==> src/rtl/ttc_pkg.sv <==
// rtl/ttc_pkg.sv - shared constants, resync FSM state type and saturating increment for the TTC generator
//
// Purpose : common definitions imported by ttc_generator and ttc_l1a_gen.
// Contents: MXBXN (BXN width), LHC_CYCLE (BXN wrap), MXCNT (L1A counter width),
//           resync_state_t (IDLE/ARMED/SEND/HOLD), sat_inc (saturating +1).

package ttc_pkg;

  localparam int MXBXN     = 12;
  localparam int LHC_CYCLE = 3564;
  localparam int MXCNT     = 32;

  typedef enum logic [1:0] {
    ST_IDLE,
    ST_ARMED,
    ST_SEND,
    ST_HOLD
  } resync_state_t;

  function automatic logic [MXCNT-1:0] sat_inc(input logic [MXCNT-1:0] v);
    return (v == '1) ? v : v + MXCNT'(1);
  endfunction

endpackage

==> src/rtl/ttc_l1a_gen.sv <==
// rtl/ttc_l1a_gen.sv - L1A arbitration: periodic source, pending flag, gap timer, issue/drop counters
//
// Purpose : turns L1A requests into ttc_l1a strobes that never land on a bx0 or
//           resync cycle, respect the minimum L1A spacing and the post-resync holdoff.
// Config  : TTC_GEN_L1A_PERIODIC_EN adds the periodic L1A source driven by l1a_period.
// Ports   : clock, reset        - clock, synchronous active-high reset
//           enable              - generator running
//           l1a_req             - external L1A request
//           l1a_period          - periodic interval (0 = off), used only with the macro
//           bx0_next            - the cycle being launched carries ttc_bx0
//           resync_next         - the cycle being launched carries ttc_resync
//           hold, hold_next     - resync FSM is in HOLD now / in the cycle being launched
//           ttc_l1a             - registered L1A strobe
//           l1a_count           - saturating count of issued L1As
//           l1a_drop_count      - saturating count of dropped requests

module ttc_l1a_gen
  import ttc_pkg::*;
#(
  parameter int MIN_L1A_GAP = 3
) (
  input  logic             clock,
  input  logic             reset,
  input  logic             enable,
  input  logic             l1a_req,
  input  logic [15:0]      l1a_period,
  input  logic             bx0_next,
  input  logic             resync_next,
  input  logic             hold,
  input  logic             hold_next,
  output logic             ttc_l1a,
  output logic [MXCNT-1:0] l1a_count,
  output logic [MXCNT-1:0] l1a_drop_count
);

  localparam int GAP_W = (MIN_L1A_GAP > 2) ? $clog2(MIN_L1A_GAP) : 1;
  localparam logic [GAP_W-1:0] GAP_LOAD = GAP_W'(MIN_L1A_GAP - 1);

  logic [GAP_W-1:0] gap_cnt;
  logic             pending;
  logic             tick;
  logic             req;
  logic             gap_ok;
  logic             slot_free;
  logic             drop;
  logic             issue;
  logic             park;

`ifdef TTC_GEN_L1A_PERIODIC_EN
  logic [15:0] per_cnt;
  logic        per_on;

  assign per_on = enable && (l1a_period != 16'd0);
  assign tick   = per_on && (per_cnt == l1a_period - 16'd1);

  // Restarting on resync keeps the periodic phase aligned to the resync point.
  always_ff @(posedge clock) begin
    if (reset || !per_on || resync_next || tick) begin
      per_cnt <= 16'd0;
    end else begin
      per_cnt <= per_cnt + 16'd1;
    end
  end
`else
  logic unused_period;
  assign unused_period = ^l1a_period;
  assign tick          = 1'b0;
`endif

  // A coincident external request and periodic tick are one request.
  assign req    = l1a_req | tick;
  // Gap timer is loaded when an L1A launches; zero means spacing satisfied.
  assign gap_ok = (gap_cnt == '0);
  // A launch slot must not carry bx0/resync nor fall inside the holdoff.
  assign slot_free = enable && !bx0_next && !resync_next && !hold_next && gap_ok;
  assign drop  = req && (!enable || pending || hold || !gap_ok);
  assign issue = slot_free && (pending || (req && !drop));
  assign park  = req && !drop && !slot_free;

  always_ff @(posedge clock) begin
    if (reset) begin
      ttc_l1a        <= 1'b0;
      pending        <= 1'b0;
      gap_cnt        <= '0;
      l1a_count      <= '0;
      l1a_drop_count <= '0;
    end else begin
      ttc_l1a <= issue;

      if (!enable || issue) begin
        pending <= 1'b0;
      end else if (park) begin
        pending <= 1'b1;
      end

      if (issue) begin
        gap_cnt <= GAP_LOAD;
      end else if (!gap_ok) begin
        gap_cnt <= gap_cnt - GAP_W'(1);
      end

      // Counters clear on the edge that launches ttc_resync, so they read 0 in that cycle.
      if (resync_next) begin
        l1a_count      <= '0;
        l1a_drop_count <= '0;
      end else begin
        if (issue) l1a_count      <= sat_inc(l1a_count);
        if (drop)  l1a_drop_count <= sat_inc(l1a_drop_count);
      end
    end
  end

endmodule

==> src/rtl/ttc_generator.sv <==
// rtl/ttc_generator.sv - TTC generator top: BXN counter, BC0 strobe, resync FSM, L1A generator instance
//
// Purpose : local BX counter with BC0, a resync sequencer (IDLE/ARMED/SEND/HOLD)
//           and L1A generation through ttc_l1a_gen.
// Config  : TTC_GEN_L1A_PERIODIC_EN enables the periodic L1A source (l1a_period).
// Ports   : clock, reset        - BX clock, synchronous active-high reset
//           enable              - run; 0 holds bxn_counter at 0 and emits nothing
//           resync_req          - request one resync
//           l1a_req             - request one L1A
//           l1a_period          - periodic L1A interval in cycles, 0 = off
//           bxn_counter         - local BXN
//           ttc_bx0, ttc_resync, ttc_l1a - registered, mutually exclusive strobes
//           resync_busy         - resync FSM not IDLE
//           l1a_count, l1a_drop_count    - saturating L1A issue/drop counters

module ttc_generator
  import ttc_pkg::*;
#(
  parameter int RESYNC_BX   = 100,
  parameter int HOLDOFF     = 16,
  parameter int MIN_L1A_GAP = 3
) (
  input  logic             clock,
  input  logic             reset,
  input  logic             enable,
  input  logic             resync_req,
  input  logic             l1a_req,
  input  logic [15:0]      l1a_period,
  output logic [MXBXN-1:0] bxn_counter,
  output logic             ttc_bx0,
  output logic             ttc_resync,
  output logic             ttc_l1a,
  output logic             resync_busy,
  output logic [MXCNT-1:0] l1a_count,
  output logic [MXCNT-1:0] l1a_drop_count
);

  localparam int HC_W = (HOLDOFF > 1) ? $clog2(HOLDOFF) : 1;
  localparam logic [MXBXN-1:0] BXN_LAST   = MXBXN'(LHC_CYCLE - 1);
  localparam logic [MXBXN-1:0] BXN_RESYNC = MXBXN'(RESYNC_BX);
  localparam logic [HC_W-1:0]  HOLD_LAST  = HC_W'(HOLDOFF - 1);

  resync_state_t    state;
  resync_state_t    state_next;
  logic [HC_W-1:0]  hold_cnt;
  logic [HC_W-1:0]  hold_cnt_next;
  logic             running;
  logic [MXBXN-1:0] bxn_next;
  logic             bx0_next;
  logic             resync_next;

  // The first enabled cycle shows BXN 0 with bx0; counting starts from there.
  always_comb begin
    bxn_next = '0;
    if (enable && running) begin
      bxn_next = (bxn_counter == BXN_LAST) ? '0 : bxn_counter + MXBXN'(1);
    end
  end

  assign bx0_next = enable && (bxn_next == '0);

  // Transitions look at bxn_next so that ttc_resync is visible in the cycle
  // where bxn_counter equals RESYNC_BX.
  always_comb begin
    state_next    = state;
    hold_cnt_next = '0;
    case (state)
      ST_IDLE:  if (resync_req) state_next = ST_ARMED;
      ST_ARMED: if (bxn_next == BXN_RESYNC && !bx0_next) state_next = ST_SEND;
      ST_SEND:  state_next = ST_HOLD;
      ST_HOLD: begin
        if (hold_cnt == HOLD_LAST) state_next = ST_IDLE;
        else hold_cnt_next = hold_cnt + HC_W'(1);
      end
      default:  state_next = ST_IDLE;
    endcase
    if (!enable) begin
      state_next    = ST_IDLE;
      hold_cnt_next = '0;
    end
  end

  assign resync_next = (state_next == ST_SEND);
  assign resync_busy = (state != ST_IDLE);

  always_ff @(posedge clock) begin
    if (reset) begin
      running     <= 1'b0;
      bxn_counter <= '0;
      state       <= ST_IDLE;
      hold_cnt    <= '0;
      ttc_bx0     <= 1'b0;
      ttc_resync  <= 1'b0;
    end else begin
      running     <= enable;
      bxn_counter <= bxn_next;
      state       <= state_next;
      hold_cnt    <= hold_cnt_next;
      ttc_bx0     <= bx0_next;
      ttc_resync  <= resync_next;
    end
  end

  ttc_l1a_gen #(
    .MIN_L1A_GAP (MIN_L1A_GAP)
  ) u_l1a_gen (
    .clock          (clock),
    .reset          (reset),
    .enable         (enable),
    .l1a_req        (l1a_req),
    .l1a_period     (l1a_period),
    .bx0_next       (bx0_next),
    .resync_next    (resync_next),
    .hold           (state == ST_HOLD),
    .hold_next      (state_next == ST_HOLD),
    .ttc_l1a        (ttc_l1a),
    .l1a_count      (l1a_count),
    .l1a_drop_count (l1a_drop_count)
  );

endmodule

==> config.mk <==
export PLATFORM = ihp-sg13g2
export DESIGN_NAME = ttc_generator
export DESIGN_NICKNAME = d
export VERILOG_FILES = /design/src/rtl/ttc_pkg.sv /design/src/rtl/ttc_l1a_gen.sv /design/src/rtl/ttc_generator.sv
export SDC_FILE = /design/constraint.sdc
export NUM_CORES = 1
export LEC_CHECK = 0
export ABC_CLOCK_PERIOD_IN_PS = 2800
export BUFFER_PORTS_ARGS = -buffer_cell sg13g2_buf_1
export CAP_MARGIN = 10
export CORE_MARGIN = 22
export CORE_UTILIZATION = 61
export CTS_CLUSTER_SIZE = 7
export DETAILED_ROUTE_END_ITERATION = 16
export PLACE_DENSITY = 0.9
export SETUP_SLACK_MARGIN = 0.4
export SLEW_MARGIN = 0
export SYNTH_ARGS = -nofsm -noshare
export SYNTH_HDL_FRONTEND = slang
export SYNTH_SLANG_ARGS = --single-unit
export TNS_END_PERCENT = 20
==> constraint.sdc <==
create_clock -name clock -period 2.8 [get_ports clock]
set_input_delay 0.56 -clock clock [delete_from_list [all_inputs] [get_ports clock]]
set_output_delay 0.56 -clock clock [all_outputs]
set_load 0.01 [all_outputs]
==> ihp-sg13g2_excerpts/config.mk <==
# Excerpt of ihp-sg13g2/config.mk
# The design's config.mk overrides what is set with ?=.
export DONT_USE_CELLS += \
sg13g2_lgcp_1 \
sg13g2_sighold \
sg13g2_slgcp_1 \
sg13g2_dfrbp_2
export MIN_ROUTING_LAYER    ?= Metal2
export MAX_ROUTING_LAYER    ?= Metal5
==> ihp-sg13g2_excerpts/tech.lef <==
# Excerpt of ihp-sg13g2/lef/sg13g2_tech.lef
LAYER Metal1
  TYPE ROUTING ;
  DIRECTION HORIZONTAL ;
  PITCH 0.42 ;
  WIDTH 0.16 ;
END Metal1
LAYER Metal2
  TYPE ROUTING ;
  DIRECTION VERTICAL ;
  PITCH 0.48 ;
  WIDTH 0.20 ;
END Metal2
LAYER Metal3
  TYPE ROUTING ;
  DIRECTION HORIZONTAL ;
  PITCH 0.42 ;
  WIDTH 0.20 ;
END Metal3
LAYER Metal4
  TYPE ROUTING ;
  DIRECTION VERTICAL ;
  PITCH 0.48 ;
  WIDTH 0.20 ;
END Metal4
LAYER Metal5
  TYPE ROUTING ;
  DIRECTION HORIZONTAL ;
  PITCH 0.42 ;
  WIDTH 0.20 ;
END Metal5
# Excerpt of ihp-sg13g2/lef/sg13g2_stdcell.lef
SITE CoreSite
  CLASS CORE ;
  SIZE 0.48 BY 3.78 ;
END CoreSite
==> ihp-sg13g2_excerpts/setRC.tcl <==
# Excerpt of ihp-sg13g2/setRC.tcl
# Resistance in kohm and capacitance in pF, per um of wire. Final timing uses extracted values instead.
set_layer_rc -layer Metal2 -resistance 2.53519E-03 -capacitance 1.69121E-04
set_layer_rc -layer Metal3 -resistance 1.54329E-03 -capacitance 1.82832E-04
set_layer_rc -layer Metal4 -resistance 6.31424E-04 -capacitance 1.66454E-04
set_layer_rc -layer Metal5 -resistance 6.84051E-04 -capacitance 8.57431E-05
set_wire_rc -signal -resistance 2.07259E-03 -capacitance 1.73072E-04
set_wire_rc -clock -resistance 2.48603E-03 -capacitance 1.44812E-04
==> ihp-sg13g2_excerpts/cells.lib <==
/* An excerpt, not the whole library; the values are those that the flow read. It holds, for a
   selection of cell families, the type with the most total area after synthesis of run 1. It also
   covers part of the worst setup path after layout of run 1. Delay tables are given for some arcs
   of that path. The other tables are samples, cut to their first index points. Everything else is
   left out. */
/* ihp-sg13g2/lib/sg13g2_stdcell_typ_1p20V_25C.lib */
library (sg13g2_stdcell_typ_1p20V_25C) {
  delay_model : table_lookup;
  capacitive_load_unit (1,pf);
  leakage_power_unit : "1pW";
  time_unit : "1ns";
  voltage_unit : "1V";
  input_threshold_pct_fall : 50;
  input_threshold_pct_rise : 50;
  nom_temperature : 25;
  nom_voltage : 1.2;
  output_threshold_pct_fall : 50;
  output_threshold_pct_rise : 50;
  slew_lower_threshold_pct_fall : 20;
  slew_lower_threshold_pct_rise : 20;
  slew_upper_threshold_pct_fall : 80;
  slew_upper_threshold_pct_rise : 80;
  operating_conditions (sg13g2_stdcell_typ_1p20V_25C) {
    process : 1;
    temperature : 25;
    voltage : 1.2;
  }
  lu_table_template (TIMING_DELAY_7x7ds1) {
    variable_1 : input_net_transition;
    variable_2 : total_output_net_capacitance;
  }
  power_lut_template (passive_POWER_7x1ds1) {
    variable_1 : input_transition_time;
  }
  cell (sg13g2_buf_8) {
    area : 23.5872;
    cell_leakage_power : 692.69;
    pin (X) {
      direction : "output";
      function : "A";
    }
    pin (A) {
      direction : "input";
      capacitance : 0.00856578;
      rise_capacitance : 0.00870885;
      fall_capacitance : 0.00842272;
    }
  }
  cell (sg13g2_dfrbpq_1) {
    area : 48.9888;
    cell_leakage_power : 510.516;
    pin (Q) {
      direction : "output";
      function : "IQ";
      timing () {
        related_pin : "CLK";
        timing_sense : non_unate;
        timing_type : rising_edge;
        cell_rise (TIMING_DELAY_7x7ds1) {
          index_1 ("0.0186, 0.0966, 0.174, 0.3294, 0.6408, 1.263, 2.5074");
          index_2 ("0.001, 0.0234, 0.039, 0.0648, 0.108, 0.18, 0.3");
          values ( \
            "0.156312, 0.221556, 0.264872, 0.336742, 0.456284, 0.655461, 0.98727", \
            "0.193883, 0.259702, 0.303134, 0.374646, 0.494267, 0.693571, 1.02603", \
            "0.219552, 0.28525, 0.328671, 0.400172, 0.519756, 0.718981, 1.05283", \
            "0.258003, 0.323679, 0.367198, 0.438686, 0.558207, 0.75734, 1.0894", \
            "0.313349, 0.378983, 0.422406, 0.494019, 0.613563, 0.812697, 1.14462", \
            "0.389671, 0.455303, 0.498808, 0.570266, 0.689911, 0.889149, 1.22102", \
            "0.492522, 0.55849, 0.601935, 0.673454, 0.793027, 0.992345, 1.32417" \
          );
        }
      }
    }
    pin (CLK) {
      direction : "input";
      capacitance : 0.00276968;
      rise_capacitance : 0.00296935;
      fall_capacitance : 0.00253673;
      internal_power () {
        rise_power (passive_POWER_7x1ds1) {
          index_1 ("0.0186, 0.0966");
          values ( \
            "0.0110468, 0.0106605" \
          );
        }
      }
    }
    pin (D) {
      direction : "input";
      capacitance : 0.00141962;
      rise_capacitance : 0.00140953;
      fall_capacitance : 0.00142972;
    }
    pin (RESET_B) {
      direction : "input";
      capacitance : 0.00508666;
      rise_capacitance : 0.00509659;
      fall_capacitance : 0.00507838;
    }
    ff (IQ,IQN) {
      clear : "RESET_B'";
      clocked_on : "CLK";
      next_state : "D";
    }
  }
  cell (sg13g2_nand2b_2) {
    area : 14.5152;
    pin (Y) {
      direction : "output";
      function : "!(!A_N*B)";
      timing () {
        related_pin : "B";
        timing_sense : negative_unate;
        timing_type : combinational;
        cell_fall (TIMING_DELAY_7x7ds1) {
          index_1 ("0.0186, 0.0966, 0.174, 0.3294, 0.6408, 1.263, 2.5074");
          index_2 ("0.001, 0.0468, 0.078, 0.1296, 0.216, 0.36, 0.6");
          values ( \
            "0.0274965, 0.129096, 0.195818, 0.305778, 0.489816, 0.795967, 1.30659", \
            "0.0485484, 0.170376, 0.237851, 0.348011, 0.532262, 0.838785, 1.34963", \
            "0.0602434, 0.206255, 0.277839, 0.389677, 0.573805, 0.880281, 1.39175", \
            "0.0761152, 0.262702, 0.346226, 0.467526, 0.655995, 0.963397, 1.47363", \
            "0.099079, 0.347005, 0.453088, 0.598841, 0.810331, 1.13004, 1.64208", \
            "0.131598, 0.468002, 0.607383, 0.796731, 1.05601, 1.42521, 1.97253", \
            "0.178514, 0.631787, 0.824381, 1.07649, 1.41881, 1.88333, 2.53376" \
          );
        }
      }
    }
    pin (A_N) {
      direction : "input";
      capacitance : 0.00219968;
      rise_capacitance : 0.00223209;
      fall_capacitance : 0.00216728;
    }
    pin (B) {
      direction : "input";
      capacitance : 0.00561566;
      rise_capacitance : 0.00570838;
      fall_capacitance : 0.00552294;
    }
  }
  cell (sg13g2_nand4_1) {
    area : 10.8864;
    cell_leakage_power : 91.5718;
    pin (Y) {
      direction : "output";
      function : "!(A*B*C*D)";
    }
    pin (A) {
      direction : "input";
      capacitance : 0.00287103;
      rise_capacitance : 0.00290247;
      fall_capacitance : 0.00283958;
    }
    pin (B) {
      direction : "input";
      capacitance : 0.00301034;
      rise_capacitance : 0.00310698;
      fall_capacitance : 0.00291369;
    }
    pin (C) {
      direction : "input";
      capacitance : 0.00302907;
      rise_capacitance : 0.00313842;
      fall_capacitance : 0.00291972;
    }
    pin (D) {
      direction : "input";
      capacitance : 0.00299934;
      rise_capacitance : 0.00312127;
      fall_capacitance : 0.00287742;
    }
  }
  cell (sg13g2_nor2_1) {
    area : 7.2576;
    cell_leakage_power : 82.9235;
    pin (Y) {
      direction : "output";
      function : "!(A+B)";
    }
    pin (A) {
      direction : "input";
      capacitance : 0.00304068;
      rise_capacitance : 0.00301218;
      fall_capacitance : 0.00306918;
    }
    pin (B) {
      direction : "input";
      capacitance : 0.00291906;
      rise_capacitance : 0.00299277;
      fall_capacitance : 0.00284534;
    }
  }
  cell (sg13g2_nor3_1) {
    area : 9.072;
    pin (Y) {
      direction : "output";
      function : "!(A+B+C)";
      timing () {
        related_pin : "A";
        timing_sense : negative_unate;
        timing_type : combinational;
        cell_rise (TIMING_DELAY_7x7ds1) {
          index_1 ("0.0186, 0.0966, 0.174, 0.3294, 0.6408, 1.263, 2.5074");
          index_2 ("0.001, 0.0234, 0.039, 0.0648, 0.108, 0.18, 0.3");
          values ( \
            "0.0767666, 0.275602, 0.412142, 0.637529, 1.01487, 1.64369, 2.69153", \
            "0.10234, 0.302984, 0.439952, 0.666129, 1.04405, 1.67329, 2.72087", \
            "0.117871, 0.324683, 0.461865, 0.68812, 1.06613, 1.6956, 2.74491", \
            "0.138629, 0.36402, 0.503558, 0.730314, 1.10864, 1.73853, 2.78774", \
            "0.162883, 0.429912, 0.579687, 0.813857, 1.19485, 1.82446, 2.87327", \
            "0.189889, 0.530382, 0.701577, 0.958264, 1.3575, 1.99605, 3.04455", \
            "0.23146, 0.67351, 0.885641, 1.18532, 1.63072, 2.31122, 3.38852" \
          );
        }
      }
    }
    pin (A) {
      direction : "input";
      capacitance : 0.00301098;
      rise_capacitance : 0.00297013;
      fall_capacitance : 0.00305182;
    }
    pin (B) {
      direction : "input";
      capacitance : 0.00302226;
      rise_capacitance : 0.00301265;
      fall_capacitance : 0.00303188;
    }
    pin (C) {
      direction : "input";
      capacitance : 0.00289876;
      rise_capacitance : 0.00297618;
      fall_capacitance : 0.00282134;
    }
  }
  cell (sg13g2_xnor2_1) {
    area : 14.5152;
    cell_leakage_power : 194.767;
    pin (Y) {
      direction : "output";
      function : "!(A^B)";
    }
    pin (A) {
      direction : "input";
      capacitance : 0.00562179;
      rise_capacitance : 0.00565498;
      fall_capacitance : 0.0055886;
    }
    pin (B) {
      direction : "input";
      capacitance : 0.00508831;
      rise_capacitance : 0.00510961;
      fall_capacitance : 0.00506701;
    }
  }
}
# [Word level (Yosys, flattened, before mapping)]
# Cells that the tools add are included.
[totals] ff_bits=89 latch_bits=0 mem_bits_rw=0 romBits=0 in_bits=21 output_inout_bits=80 word_cells=74 mem_count=0
[classes] addsub=5 mul=0 div_mod_pow=0 order_cmp=0 n_eq_ne=11 shifts=0 muxes=9 n_bitwise=4 reduce_logical=33
[ops] op="$add A32 B1 Y32 const B" n=2
[ops] op="$eq A32 B32 Y1 const B" n=2
[ops] op="$mux W12" n=2
[ops] op="$add A12 B1 Y12 const B" n=1
[ops] op="$eq A12 B12 Y1 const B" n=1
[ops] op="$eq A12 B7 Y1 const B" n=1
[ops] op="$logic_not A12 Y1" n=1
[ops] op="$mux W2" n=6
[ops] op="$logic_and A1 B1 Y1" n=11
[ops] op="$eq A2 B2 Y1 const B" n=4
[ops] op="$pmux W2 S4" n=1
[ops] op="$logic_not A1 Y1" n=7
[ops] op="$reduce_or A2 Y1" n=3
[ops] op="$logic_or A1 B1 Y1" n=5
[ops] op="$add A4 B1 Y4 const B" n=1
[ops] op="$eq A4 B4 Y1 const B" n=1
[ops] op="$logic_not A2 Y1" n=2
[ops] op="$not A1 Y1" n=4
[ops] op="$reduce_and A2 Y1" n=2
[ops] op="$reduce_or A4 Y1" n=1
[ops] op="$eq A2 B1 Y1 const B" n=1
[ops] op="$ne A2 B2 Y1 const B" n=1
[ops] op="$reduce_bool A2 Y1" n=1
[ops] op="$sub A2 B1 Y2 const B" n=1

# [Logic depth before layout (Yosys ltp)]
# Gate-level depths: netlist of run 1.
[logic_depth] word_depth=18 depth_mapped=11 ltp_nobuf=6

# [By module]
# Synthesis of run 1 repeated with hierarchy kept, for this count alone.
[unflattened] cells_unflattened=585 area_unflattened_um2=9572.7
[modules_own_cells] mod="ttc_l1a_gen" n_inst=1 cells_each=467 area_each_um2=7558.8 seq_area_each_um2=3331.2
[modules_own_cells] mod="ttc_generator" n_inst=1 cells_each=118 area_each_um2=2013.9 seq_area_each_um2=1028.8

# [Worst setup path before layout of run 1]
# OpenSTA, ideal clock, no wires.
[synth_timing] path_kind="input to register" from="input enable" to="register u_l1a_gen.l1a_count[16]" setup_time_ps=122 t_arrival_ps=1511 t_required_ps=2678 path_slack_ps=1167 cell_stages=7 path_buffers=1 cell_sequence="nand2_1 a21o_1 a221oi_1 nor4_2 buf_8 nor4_2 mux2_1"
[synth_between] elab_chain_len=16 word_cells_on_any_way=29 cone_classes="eq/ne: 3; mux: 4; reduce/logical: 22"
[synth_rtl] element="start, declared" line_no="ttc_generator.sv:25" text="input logic enable,"
[synth_rtl] element="$logic_and A1 B1 Y1" line_no="ttc_generator.sv:55" text="if (enable && running) begin"
[synth_rtl] element="$mux W12" line_no="ttc_generator.sv:55"
[synth_rtl] element="$logic_not A12 Y1" line_no="ttc_generator.sv:60" text="assign bx0_next = enable && (bxn_next == '0);"
[synth_rtl] element="$logic_and A1 B1 Y1" line_no="ttc_generator.sv:60"
[synth_rtl] element="$logic_not A1 Y1" line_no="ttc_l1a_gen.sv:75, ttc_generator.sv:69"
[synth_rtl] element="$logic_and A1 B1 Y1" line_no="ttc_generator.sv:69" text="ST_ARMED: if (bxn_next == BXN_RESYNC && !bx0_next) state_next = ST_SEND;"
[synth_rtl] element="$mux W2" line_no="ttc_generator.sv:69"
[synth_rtl] element="$pmux W2 S4" line_no="ttc_generator.sv:67" text="case (state)"
[synth_rtl] element="$mux W2" line_no="ttc_generator.sv:77" text="if (!enable) begin"
[synth_rtl] element="$eq A2 B2 Y1" line_no="ttc_generator.sv:83" text="assign resync_next = (state_next == ST_SEND);"
[synth_rtl] element="$logic_not A1 Y1" line_no="ttc_l1a_gen.sv:75" text="assign slot_free = enable && !bx0_next && !resync_next && !hold_next && gap_ok;"
[synth_rtl] element="$logic_and A1 B1 Y1 (3 in a row)" line_no="ttc_l1a_gen.sv:75"
[synth_rtl] element="$logic_and A1 B1 Y1" line_no="ttc_l1a_gen.sv:77" text="assign issue = slot_free && (pending || (req && !drop));"
[synth_rtl] element="$reduce_and A2 Y1 (no source line)"
[synth_rtl] element="end signal, assigned" line_no="ttc_l1a_gen.sv:107" text="if (issue) l1a_count <= sat_inc(l1a_count);"
[synth_rtl] element="end, declared" line_no="ttc_l1a_gen.sv:32" text="output logic [MXCNT-1:0] l1a_count,"
# Parallel ways exist; a longest one is shown, timed or not.
# A chain may end at the register's enable or synchronous reset.

# [Final worst setup path of run 1]
[layout_timing] from="register bxn_counter[2]" to="register u_l1a_gen.l1a_drop_count[25]"
[layout_between] elab_chain_len=12 word_cells_on_any_way=14 cone_classes="add/sub: 1; eq/ne: 3; mux: 5; reduce/logical: 5"
[layout_rtl] element="start, declared" line_no="ttc_generator.sv:29" text="output logic [MXBXN-1:0] bxn_counter,"
[layout_rtl] element="start signal, assigned" line_no="ttc_generator.sv:96" text="bxn_counter <= bxn_next;"
[layout_rtl] element="$add A12 B1 Y12 or $eq A12 B12 Y1 (tied branches)" line_no="ttc_generator.sv:56" text="bxn_next = (bxn_counter == BXN_LAST) ? '0 : bxn_counter + MXBXN'(1);"
[layout_rtl] element="$mux W12 (*)" line_no="ttc_generator.sv:56"
[layout_rtl] element="$mux W12 (*)" line_no="ttc_generator.sv:55"
[layout_rtl] element="$logic_not A12 Y1" line_no="ttc_generator.sv:60"
[layout_rtl] element="$logic_and A1 B1 Y1" line_no="ttc_generator.sv:60"
[layout_rtl] element="$logic_not A1 Y1" line_no="ttc_generator.sv:69"
[layout_rtl] element="$logic_and A1 B1 Y1 (*)" line_no="ttc_generator.sv:69"
[layout_rtl] element="$mux W2 (*)" line_no="ttc_generator.sv:69"
[layout_rtl] element="$pmux W2 S4 (*)" line_no="ttc_generator.sv:67"
[layout_rtl] element="$mux W2 (*)" line_no="ttc_generator.sv:77"
[layout_rtl] element="$eq A2 B2 Y1 (*)" line_no="ttc_generator.sv:83"
[layout_rtl] element="$reduce_or A2 Y1 (no source line) (*)"
[layout_rtl] element="end signal, assigned" line_no="ttc_l1a_gen.sv:108" text="if (drop) l1a_drop_count <= sat_inc(l1a_drop_count);"
[layout_rtl] element="end, declared" line_no="ttc_l1a_gen.sv:33" text="output logic [MXCNT-1:0] l1a_drop_count"
# Every way passes the cells marked *; elsewhere a longest branch is shown, timed or not.

# [The excerpt's cells in the synthesized netlist of run 1]
[synth_cell_usage] lib_cell="dfrbpq_1" n=89 total_area_um2=4360.0
[synth_cell_usage] lib_cell="nand4_1" n=45 total_area_um2=489.9
[synth_cell_usage] lib_cell="nor2_1" n=65 total_area_um2=471.7
[synth_cell_usage] lib_cell="buf_8" n=17 total_area_um2=401.0
[synth_cell_usage] lib_cell="xnor2_1" n=22 total_area_um2=319.3
[synth_cell_usage] lib_cell="nor3_1" n=25 total_area_um2=226.8
[synth_cell_usage] lib_cell="nand2b_2" n=1 total_area_um2=14.5
[synth_cell_usage] lib_cell="types not in the excerpt (30)" n=285 total_area_um2=2895.7
[synth_cell_usage] lib_cell="total" n=549 total_area_um2=9179.0

# [Slew, load and delay along the final worst setup path of run 1]
# Loads are pin plus wire capacitance. Wire resistance can move a delay away from a plain table lookup.
[layout_launch] path_kind="register to register" launch_clock_arrival_ns=0.3344
[layout_path_arcs] lib_cell="dfrbpq_1" pins="CLK -> Q" edges="rise -> rise" wire_delay_in_ns=0.0000 in_slew_ns=0.0355 fanout=8 load_cap_pF=0.0333 cell_delay_ns=0.2570 out_arrival_ns=0.5914
[layout_path_arcs] lib_cell="nand4_1" pins="A -> Y" edges="rise -> fall" wire_delay_in_ns=0.0005 in_slew_ns=0.1405 fanout=4 load_cap_pF=0.0220 cell_delay_ns=0.2759 out_arrival_ns=0.8677
[layout_path_arcs] lib_cell="mux2_1" pins="S -> X" edges="fall -> fall" wire_delay_in_ns=0.0002 in_slew_ns=0.2741 fanout=1 load_cap_pF=0.0067 cell_delay_ns=0.2002 out_arrival_ns=1.0682
[layout_path_arcs] lib_cell="a221oi_1" pins="B1 -> Y" edges="fall -> rise" wire_delay_in_ns=0.0001 in_slew_ns=0.0451 fanout=3 load_cap_pF=0.0189 cell_delay_ns=0.2655 out_arrival_ns=1.3338
[layout_path_arcs] lib_cell="or4_1" pins="C -> X" edges="rise -> rise" wire_delay_in_ns=0.0005 in_slew_ns=0.2916 fanout=8 load_cap_pF=0.0450 cell_delay_ns=0.2885 out_arrival_ns=1.6228
[layout_path_arcs] lib_cell="nand2b_2" pins="B -> Y" edges="rise -> fall" wire_delay_in_ns=0.0006 in_slew_ns=0.1894 fanout=8 load_cap_pF=0.0506 cell_delay_ns=0.2202 out_arrival_ns=1.8436
[layout_path_arcs] lib_cell="buf_1" pins="A -> X" edges="fall -> fall" wire_delay_in_ns=0.0002 in_slew_ns=0.1797 fanout=8 load_cap_pF=0.0441 cell_delay_ns=0.2101 out_arrival_ns=2.0540
[layout_path_arcs] lib_cell="buf_1" pins="A -> X" edges="fall -> fall" wire_delay_in_ns=0.0015 in_slew_ns=0.1422 fanout=5 load_cap_pF=0.0248 cell_delay_ns=0.1577 out_arrival_ns=2.2133
[layout_path_arcs] lib_cell="nor3_1" pins="A -> Y" edges="fall -> rise" wire_delay_in_ns=0.0002 in_slew_ns=0.0839 fanout=1 load_cap_pF=0.0034 cell_delay_ns=0.1194 out_arrival_ns=2.3330
[layout_path_end] t_arrival_ns=2.3330 t_required_ns=3.0014 path_slack_ns=0.6684

==> impl_metrics.json, run 1 <==
{
  "outcome": "finished with violations",
  "violations": "fanout limit",
  "nets": 754,
  "grt_pass1_wl_mm": 27.1,
  "holdBufCountCts": 0,
  "reg2reg_from": "bxn_counter[2]$_SDFF_PP0_",
  "die_x_um": 167,
  "hold_viol_final": 0,
  "path_cells": "nand4_1 > mux2_1 > a221oi_1 > or4_1 > nand2b_2 > buf_1 > buf_1 > nor3_1",
  "syn_area_per_cell_sq_um": 16.7,
  "cp_slowest_cell": "or4_1",
  "total_power_mw": 2.54,
  "cp.required_ns": 3.00,
  "reg2reg_slack_ns": 0.67,
  "post_drt_wl_per_cell_um": 22.8,
  "synth_common_cells": "89 x dfrbpq_1, 65 x nor2_1, 45 x nand4_1",
  "post_cts_resized": 0,
  "multi_input_area_sq_um": 4070,
  "post-route-period-util": 0.761,
  "gp_congestion": 0.554,
  "insertedDiodeCount": 0,
  "maxSlewViolCount": 0,
  "drtAntennaViolNets": 0,
  "critPathKind": "reg2reg",
  "ios": 101,
  "synth_top_flop_cell": "dfrbpq_1",
  "clock_skew_ns": 0.00338,
  "syn_inst": 549,
  "worst_slew_pin_slew_ns": 0.407,
  "yosys_warnings": 1,
  "clock_latency_ns": 0.33,
  "syn_area_sq_um": 9180,
  "nFillCells": 697,
  "fmax_mhz": 469,
  "clk_pin_slew_ns": 0.04,
  "crit_arrival_ns": 2.33,
  "drv_fanout": 1,
  "drt_iter0_drc": 246,
  "path_buf_inv": 2,
  "crit-reg2reg-capture": "u_l1a_gen.l1a_drop_count[25]$_SDFFE_PP0P_",
  "p_leak_nw": 314,
  "drc_errors": 0,
  "drive_above_1_share": 0.0474,
  "grt.total_usage": 0.0828,
  "hold_depth": 1,
  "ys_types": 37,
  "critPathLaunchType": "flip-flop",
  "vias": 4369,
  "max-cap-violations": 0,
  "setup_tns_ns": 0,
  "cts_buffers": 17,
  "rows": 32,
  "worst_hold_path.endpoint": "u_l1a_gen.gap_cnt[0]$_SDFFE_PP0N_",
  "irDropWorstVdd_mv": 3.71,
  "hpwl_mm": 13.1,
  "clockBufferDepth": 2,
  "antenna_found_initial": 0,
  "synthTopCellsByArea": "dfrbpq_1 47%, nand4_1 5.3%, nor2_1 5.1%, buf_8 4.4%, xnor2_1 3.5%",
  "crit_fanout": 8,
  "max_stage_delay_ns": 0.29,
  "cts-htree-levels": 4,
  "synth_top_area_share": 0.475,
  "portBuffers": 84,
  "rr_worst_depth": 8,
  "vias_per_cell": 5.92,
  "cts_tree": "built",
  "ys_seq_elements": 89,
  "wirelength_mm": 16.8,
  "cp-end-kind": "flip-flop",
  "clock_tree.root_cell": "buf_4",
  "setup_viol": 0,
  "max_slew_margin": 0.838,
  "critPathTopFamily": "simple AND/OR/NAND/NOR gates",
  "holdCritPathClass": "reg2reg",
  "drtPass1Iterations": 5,
  "grt_pass1_vias": 4239,
  "nWellTaps": 0,
  "ys_seq_area_frac": 0.475,
  "yosysMostFrequentCell": "dfrbpq_1",
  "synth_largest_area_cell": "dfrbpq_1",
  "grt_setup_unrepaired": "no",
  "grt-ovfl-total": 0,
  "start_util": 0.620,
  "period_minus_slack_ns": 2.13,
  "grt_start_max_net_pins": 17,
  "dieArea_sq_um": 27800,
  "cts_setup_buffers": 0,
  "seq_area_sq_um": 4360,
  "die_h_um": 167,
  "area_delta_synth_final_pct": 14.5,
  "clock-sinks": 89,
  "cpMostUsedCell": "buf_1",
  "power_density_nw_per_um2": 242,
  "hold_start": "u_l1a_gen.gap_cnt[0]$_SDFFE_PP0N_",
  "core_sq_um": 14800
}
-- worst register-to-register path, stage delays in order (launching register included) --
cell and delay, ns:
dfrbpq_1 0.26, nand4_1 0.28, mux2_1 0.20, a221oi_1 0.27
or4_1 0.29, nand2b_2 0.22, buf_1 0.21, buf_1 0.16
nor3_1 0.12
-- cells in the final DEF (no fill, tap or decap), types with 4 or more instances in the layout --
cell type  count
nor4_1        11
and4_1        13
xnor2_1       22
nor2_1        65
nand4_1       45
and3_1         7
tiehi         89
buf_1        118
inv_1         34
nor2b_1        6
and2_1        13
or3_2          9
nand2b_1       7
nand3_1       25
xor2_1        22
a21oi_1       30
o21ai_1       27
or2_1          5
nand2_1       23
nor3_1        25
dfrbpq_1      89
a221oi_1       4
or3_1         12
buf_8         16
-- flip-flops by register name (all words and copies together) (netlist names) --
register / cells
u_l1a_gen.l1a_count: 32
u_l1a_gen.gap_cnt: 2
hold_cnt: 4
state: 2
ttc_resync: 1
ttc_bx0: 1
u_l1a_gen.ttc_l1a: 1
u_l1a_gen.pending: 1
u_l1a_gen.l1a_drop_count: 32
running: 1
bxn_counter: 12
-- per-layer routing --
layer	GRT usage	wire (um)	part of all wire
Metal2	0.230	9300	0.55
Metal4	0.00226	782	0.047
Metal5	0	8	0.00048
Metal3	0.114	6720	0.40
-- kinds of logic (layout without fill, tap and decap cells) --
kind of cell           Yosys count  in the layout  synth area share
AND/OR/NAND/NOR                280            280             0.301
flip-flops                      89             89             0.475
buffers and inverters           68            169            0.0806
AO/OA/AOI/OAI                   64             64            0.0666
XOR/XNOR                        44             44            0.0696
multiplexers                     3              3           0.00613
other                            1             89          0.000791
-- power breakdown --
part | internal [mW] | total, mW | switching (mW)
clock | 0.438 | 0.755 | 0.317
combinational | 0.0125 | 0.0569 | 0.0443
sequential | 1.73 | 1.73 | 0.00364
total | 2.18 | 2.54 | 0.365
-- final cells by class --
type	instances	area share
sequential	89	0.415
multi-input combinational	391	0.387
timing repair buffer	118	0.0815
tie	89	0.0615
clock buffer	17	0.0373
inverter	27	0.0140
clock inverter	7	0.00363
-- metrics by stage --
stage	setup slack [ns]	instance area (sq um)	utilization	hold WS [ns]	std cells
floorplan	1.17	9820	-	0.247	637
global placement	0.550	10100	0.681	0.261	714
detailed placement	0.473	10100	0.681	0.268	714
CTS	0.687	10500	0.710	0.278	738
global route	0.481	10500	0.710	0.297	738
finish	0.668	10500	0.710	0.279	738
-- worst max path at each step --
stage	start	endpoint	depth (start not counted)
6_report	bxn_counter[2]$_SDFF_PP0_	u_l1a_gen.l1a_drop_count[25]$_SDFFE_PP0P_	8
5_1_grt	bxn_counter[2]$_SDFF_PP0_	u_l1a_gen.l1a_drop_count[17]$_SDFFE_PP0P_	8
4_1_cts	bxn_counter[2]$_SDFF_PP0_	u_l1a_gen.l1a_drop_count[9]$_SDFFE_PP0P_	8
3_5_place_dp	enable	u_l1a_gen.l1a_drop_count[9]$_SDFFE_PP0P_	9
3_3_place_gp	enable	u_l1a_gen.l1a_drop_count[25]$_SDFFE_PP0P_	9
2_1_floorplan	enable	u_l1a_gen.l1a_count[16]$_SDFFE_PP0P_	7
Power figures use the tool's default switching activity.
==> run 2: changes to the inputs <==
ABC_AREA = 1   (was default)
ABC_CLOCK_PERIOD_IN_PS = 2200   (was 2800)
CORE_UTILIZATION = 56   (was 61)
PLACE_DENSITY = 0.84   (was 0.9)
clock period = 2.2 ns   (was 2.8 ns; I/O delays follow)
==> run 2 against run 1 <==
The flow finishes with violations (fanout limit, setup timing). Sequential cell count stayed put. Clock power is 42% higher. Cell area is 22% higher. Critical path depth is 19 higher. Utilization is 15 points higher. Power is 37% higher. Routed wire length is 59% higher. Maximum frequency is 19% lower. Combinational power grew to 3.2 times the previous value. Largest cell class unchanged.
==> impl_metrics.json, run 2 <==
{
  "outcome": "finished with violations",
  "violations": "fanout limit, setup timing",
  "start_util": 0.577,
  "crit-reg2reg-capture": "u_l1a_gen.l1a_count[19]$_SDFFE_PP0P_",
  "max_slew_margin": 0.886,
  "fmax_mhz": 381,
  "synth_common_cells": "103 x nand2_1, 89 x dfrbpq_1, 79 x nor2_1",
  "clockBufferDepth": 2,
  "reg2reg_slack_ns": -0.43,
  "crit_arrival_ns": 2.84,
  "grt_pass1_wl_mm": 35.3,
  "cts_buffers": 17,
  "wirelength_mm": 26.7,
  "nets": 1013,
  "fin_ws_ns": -0.426,
  "cp.required_ns": 2.41,
  "synthTopCellsByArea": "dfrbpq_1 50%, nand2_1 8.7%, nor2_1 6.6%, a21oi_1 6.3%, inv_1 4.2%",
  "dieArea_sq_um": 28300,
  "drv_fanout": 1,
  "worst_slew_pin_slew_ns": 0.285,
  "die_x_um": 168,
  "cp-end-kind": "flip-flop",
  "reg2reg_from": "u_l1a_gen.l1a_count[1]$_SDFFE_PP0P_",
  "clock_latency_ns": 0.34,
  "nWellTaps": 0,
  "period_minus_slack_ns": 2.63,
  "metal4_wirelength_mm": 3.95,
  "yosysMostFrequentCell": "nand2_1",
  "grt_pass1_vias": 5243,
  "power_density_nw_per_um2": 271,
  "yosys_warnings": 1,
  "portBuffers": 84,
  "clock-sinks": 89,
  "rr_worst_depth": 27,
  "ys_seq_area_frac": 0.505,
  "insertedDiodeCount": 0,
  "cts_tree": "built",
  "irDropWorstVdd_mv": 6.75,
  "worst_hold_path.endpoint": "hold_cnt[0]$_SDFF_PP0_",
  "grt_setup_unrepaired": "yes",
  "holdCritPathClass": "reg2reg",
  "grt.total_usage": 0.109,
  "ys_types": 27,
  "hpwl_mm": 13.5,
  "drtPass1Iterations": 4,
  "post_drt_wl_per_cell_um": 26.6,
  "final_common_cell": "buf_1",
  "ys_seq_elements": 89,
  "place_area_sq_um": 10300,
  "hold_ws_ns": 0.272,
  "final_util": 0.855,
  "final_area_sq_um": 12800,
  "vias": 5990,
  "cts-htree-levels": 4,
  "wl_metal2_mm": 13.5,
  "critPathKind": "reg2reg",
  "gp_congestion": 0.523,
  "setup_viol": 68,
  "reg_top3": "u_l1a_gen.l1a_count: 32 flops, u_l1a_gen.l1a_drop_count: 32 flops, bxn_counter: 12 flops",
  "drc_errors": 0,
  "top_layer": "Metal4",
  "critPathLaunchType": "flip-flop",
  "area_delta_synth_final_pct": 48.3,
  "post-route-period-util": 1.19,
  "drt_iter0_drc": 542,
  "p_leak_nw": 235,
  "drive_above_1_share": 0.226,
  "synth_largest_area_cell": "dfrbpq_1",
  "drtAntennaViolNets": 0,
  "preCtsSetupSlack_ns": -0.161,
  "synth_top_flop_cell": "dfrbpq_1",
  "clk_pin_slew_ns": 0.04,
  "clock_tree.root_cell": "buf_4",
  "maxSlewViolCount": 0,
  "synth_top_area_share": 0.505,
  "vias_per_cell": 5.97,
  "hold_start": "hold_cnt[0]$_SDFF_PP0_",
  "grt-ovfl-total": 0,
  "syn_area_sq_um": 8640,
  "total_power_mw": 3.47,
  "hold_viol_final": 0,
  "clock_skew_ns": 0.00767,
  "wl_metal3_mm": 9.20,
  "ios": 101,
  "rows": 32,
  "core_sq_um": 15000,
  "hold_depth": 1,
  "syn_inst": 591,
  "antenna_found_initial": 0,
  "grt_start_max_net_pins": 17,
  "mostFrequentLayoutCells": "241 x buf_1, 89 x tiehi, 84 x dfrbpq_1",
  "syn_area_per_cell_sq_um": 14.6,
  "crit_fanout": 2,
  "die_h_um": 168,
  "max-cap-violations": 0
}
run 2: final cells by class:
cell class	instances	area (sq um)
Inverter	66	367
Tie cell	89	646
Clock buffer	24	443
Clock inverter	7	38.1
Fill cell	485	2160
Timing Repair Buffer	315	2820
Multi-Input combinational cell	414	4130
Sequential cell	89	4370
run 2: cells by family after synthesis:
family          Yosys count  share of synthesized area
simple gates            322                      0.317
flops                    89                      0.505
buf+inv                  87                     0.0697
compound gates           74                     0.0781
xor+xnor                 18                     0.0302
other cells               1                   0.000840
run 2: report_power, final:
group | total, mW | switching (mW) | internal [mW]
Combinational | 0.181 | 0.112 | 0.0688
Clock | 1.07 | 0.476 | 0.595
Sequential | 2.22 | 0.0115 | 2.21
Total | 3.47 | 0.600 | 2.87
run 2: worst max-delay path, stage by stage, from the launching register on:
cell and delay, ns:
dfrbpq_2 0.19, nand2_2 0.06, inv_2 0.04, nand2_2 0.05
nor2b_2 0.07, nand2_2 0.07, nor2b_2 0.08, nand3_1 0.11
nand2b_1 0.13, nor2b_2 0.09, nand4_1 0.17, buf_1 0.12
buf_1 0.08, buf_1 0.08, buf_2 0.09, buf_8 0.08
buf_8 0.07, buf_1 0.06, buf_1 0.07, buf_1 0.08
buf_2 0.08, buf_2 0.08, buf_2 0.07, buf_1 0.07
buf_1 0.07, buf_2 0.07, o21ai_1 0.12, and2_1 0.15
run 2: how the worst max path moves through the flow:
stage	slack (ns)	endpoint	startpoint
final	-0.43	u_l1a_gen.l1a_count[19]$_SDFFE_PP0P_	u_l1a_gen.l1a_count[1]$_SDFFE_PP0P_
after global routing	-0.52	u_l1a_gen.l1a_count[19]$_SDFFE_PP0P_	u_l1a_gen.l1a_count[1]$_SDFFE_PP0P_
after CTS	-0.008	u_l1a_gen.l1a_drop_count[10]$_SDFFE_PP0P_	u_l1a_gen.l1a_drop_count[0]$_SDFFE_PP0P_
after detailed placement	-0.16	u_l1a_gen.l1a_count[24]$_SDFFE_PP0P_	u_l1a_gen.l1a_count[1]$_SDFFE_PP0P_
after global placement	-0.02	u_l1a_gen.l1a_count[24]$_SDFFE_PP0P_	enable
after floorplan	0.02	u_l1a_gen.l1a_drop_count[23]$_SDFFE_PP0P_	u_l1a_gen.l1a_drop_count[0]$_SDFFE_PP0P_
run 2: per-layer routing:
| metal | up-vias | global-route usage |
|---|---|---|
| Metal5 | - | 0 |
| Metal4 | 0 | 0.0195 |
| Metal3 | 522 | 0.133 |
| Metal2 | 2766 | 0.305 |
| Metal1 | 2702 | - |
run 2: per-stage QoR:
stage                     setup TNS (ns)  instances
after floorplan                        0        679
after global placement           -0.0269        811
after detailed placement           -2.32        811
after CTS                        -0.0258        978
after global routing              -22.15       1004
final                             -12.51       1004
run 2: repair_timing:
action	CTS	global route
setup buffers	136	26
setup endpoints to repair	68	71
gates resized for setup	98	91
hold buffers	0	0
pin swaps	50	42
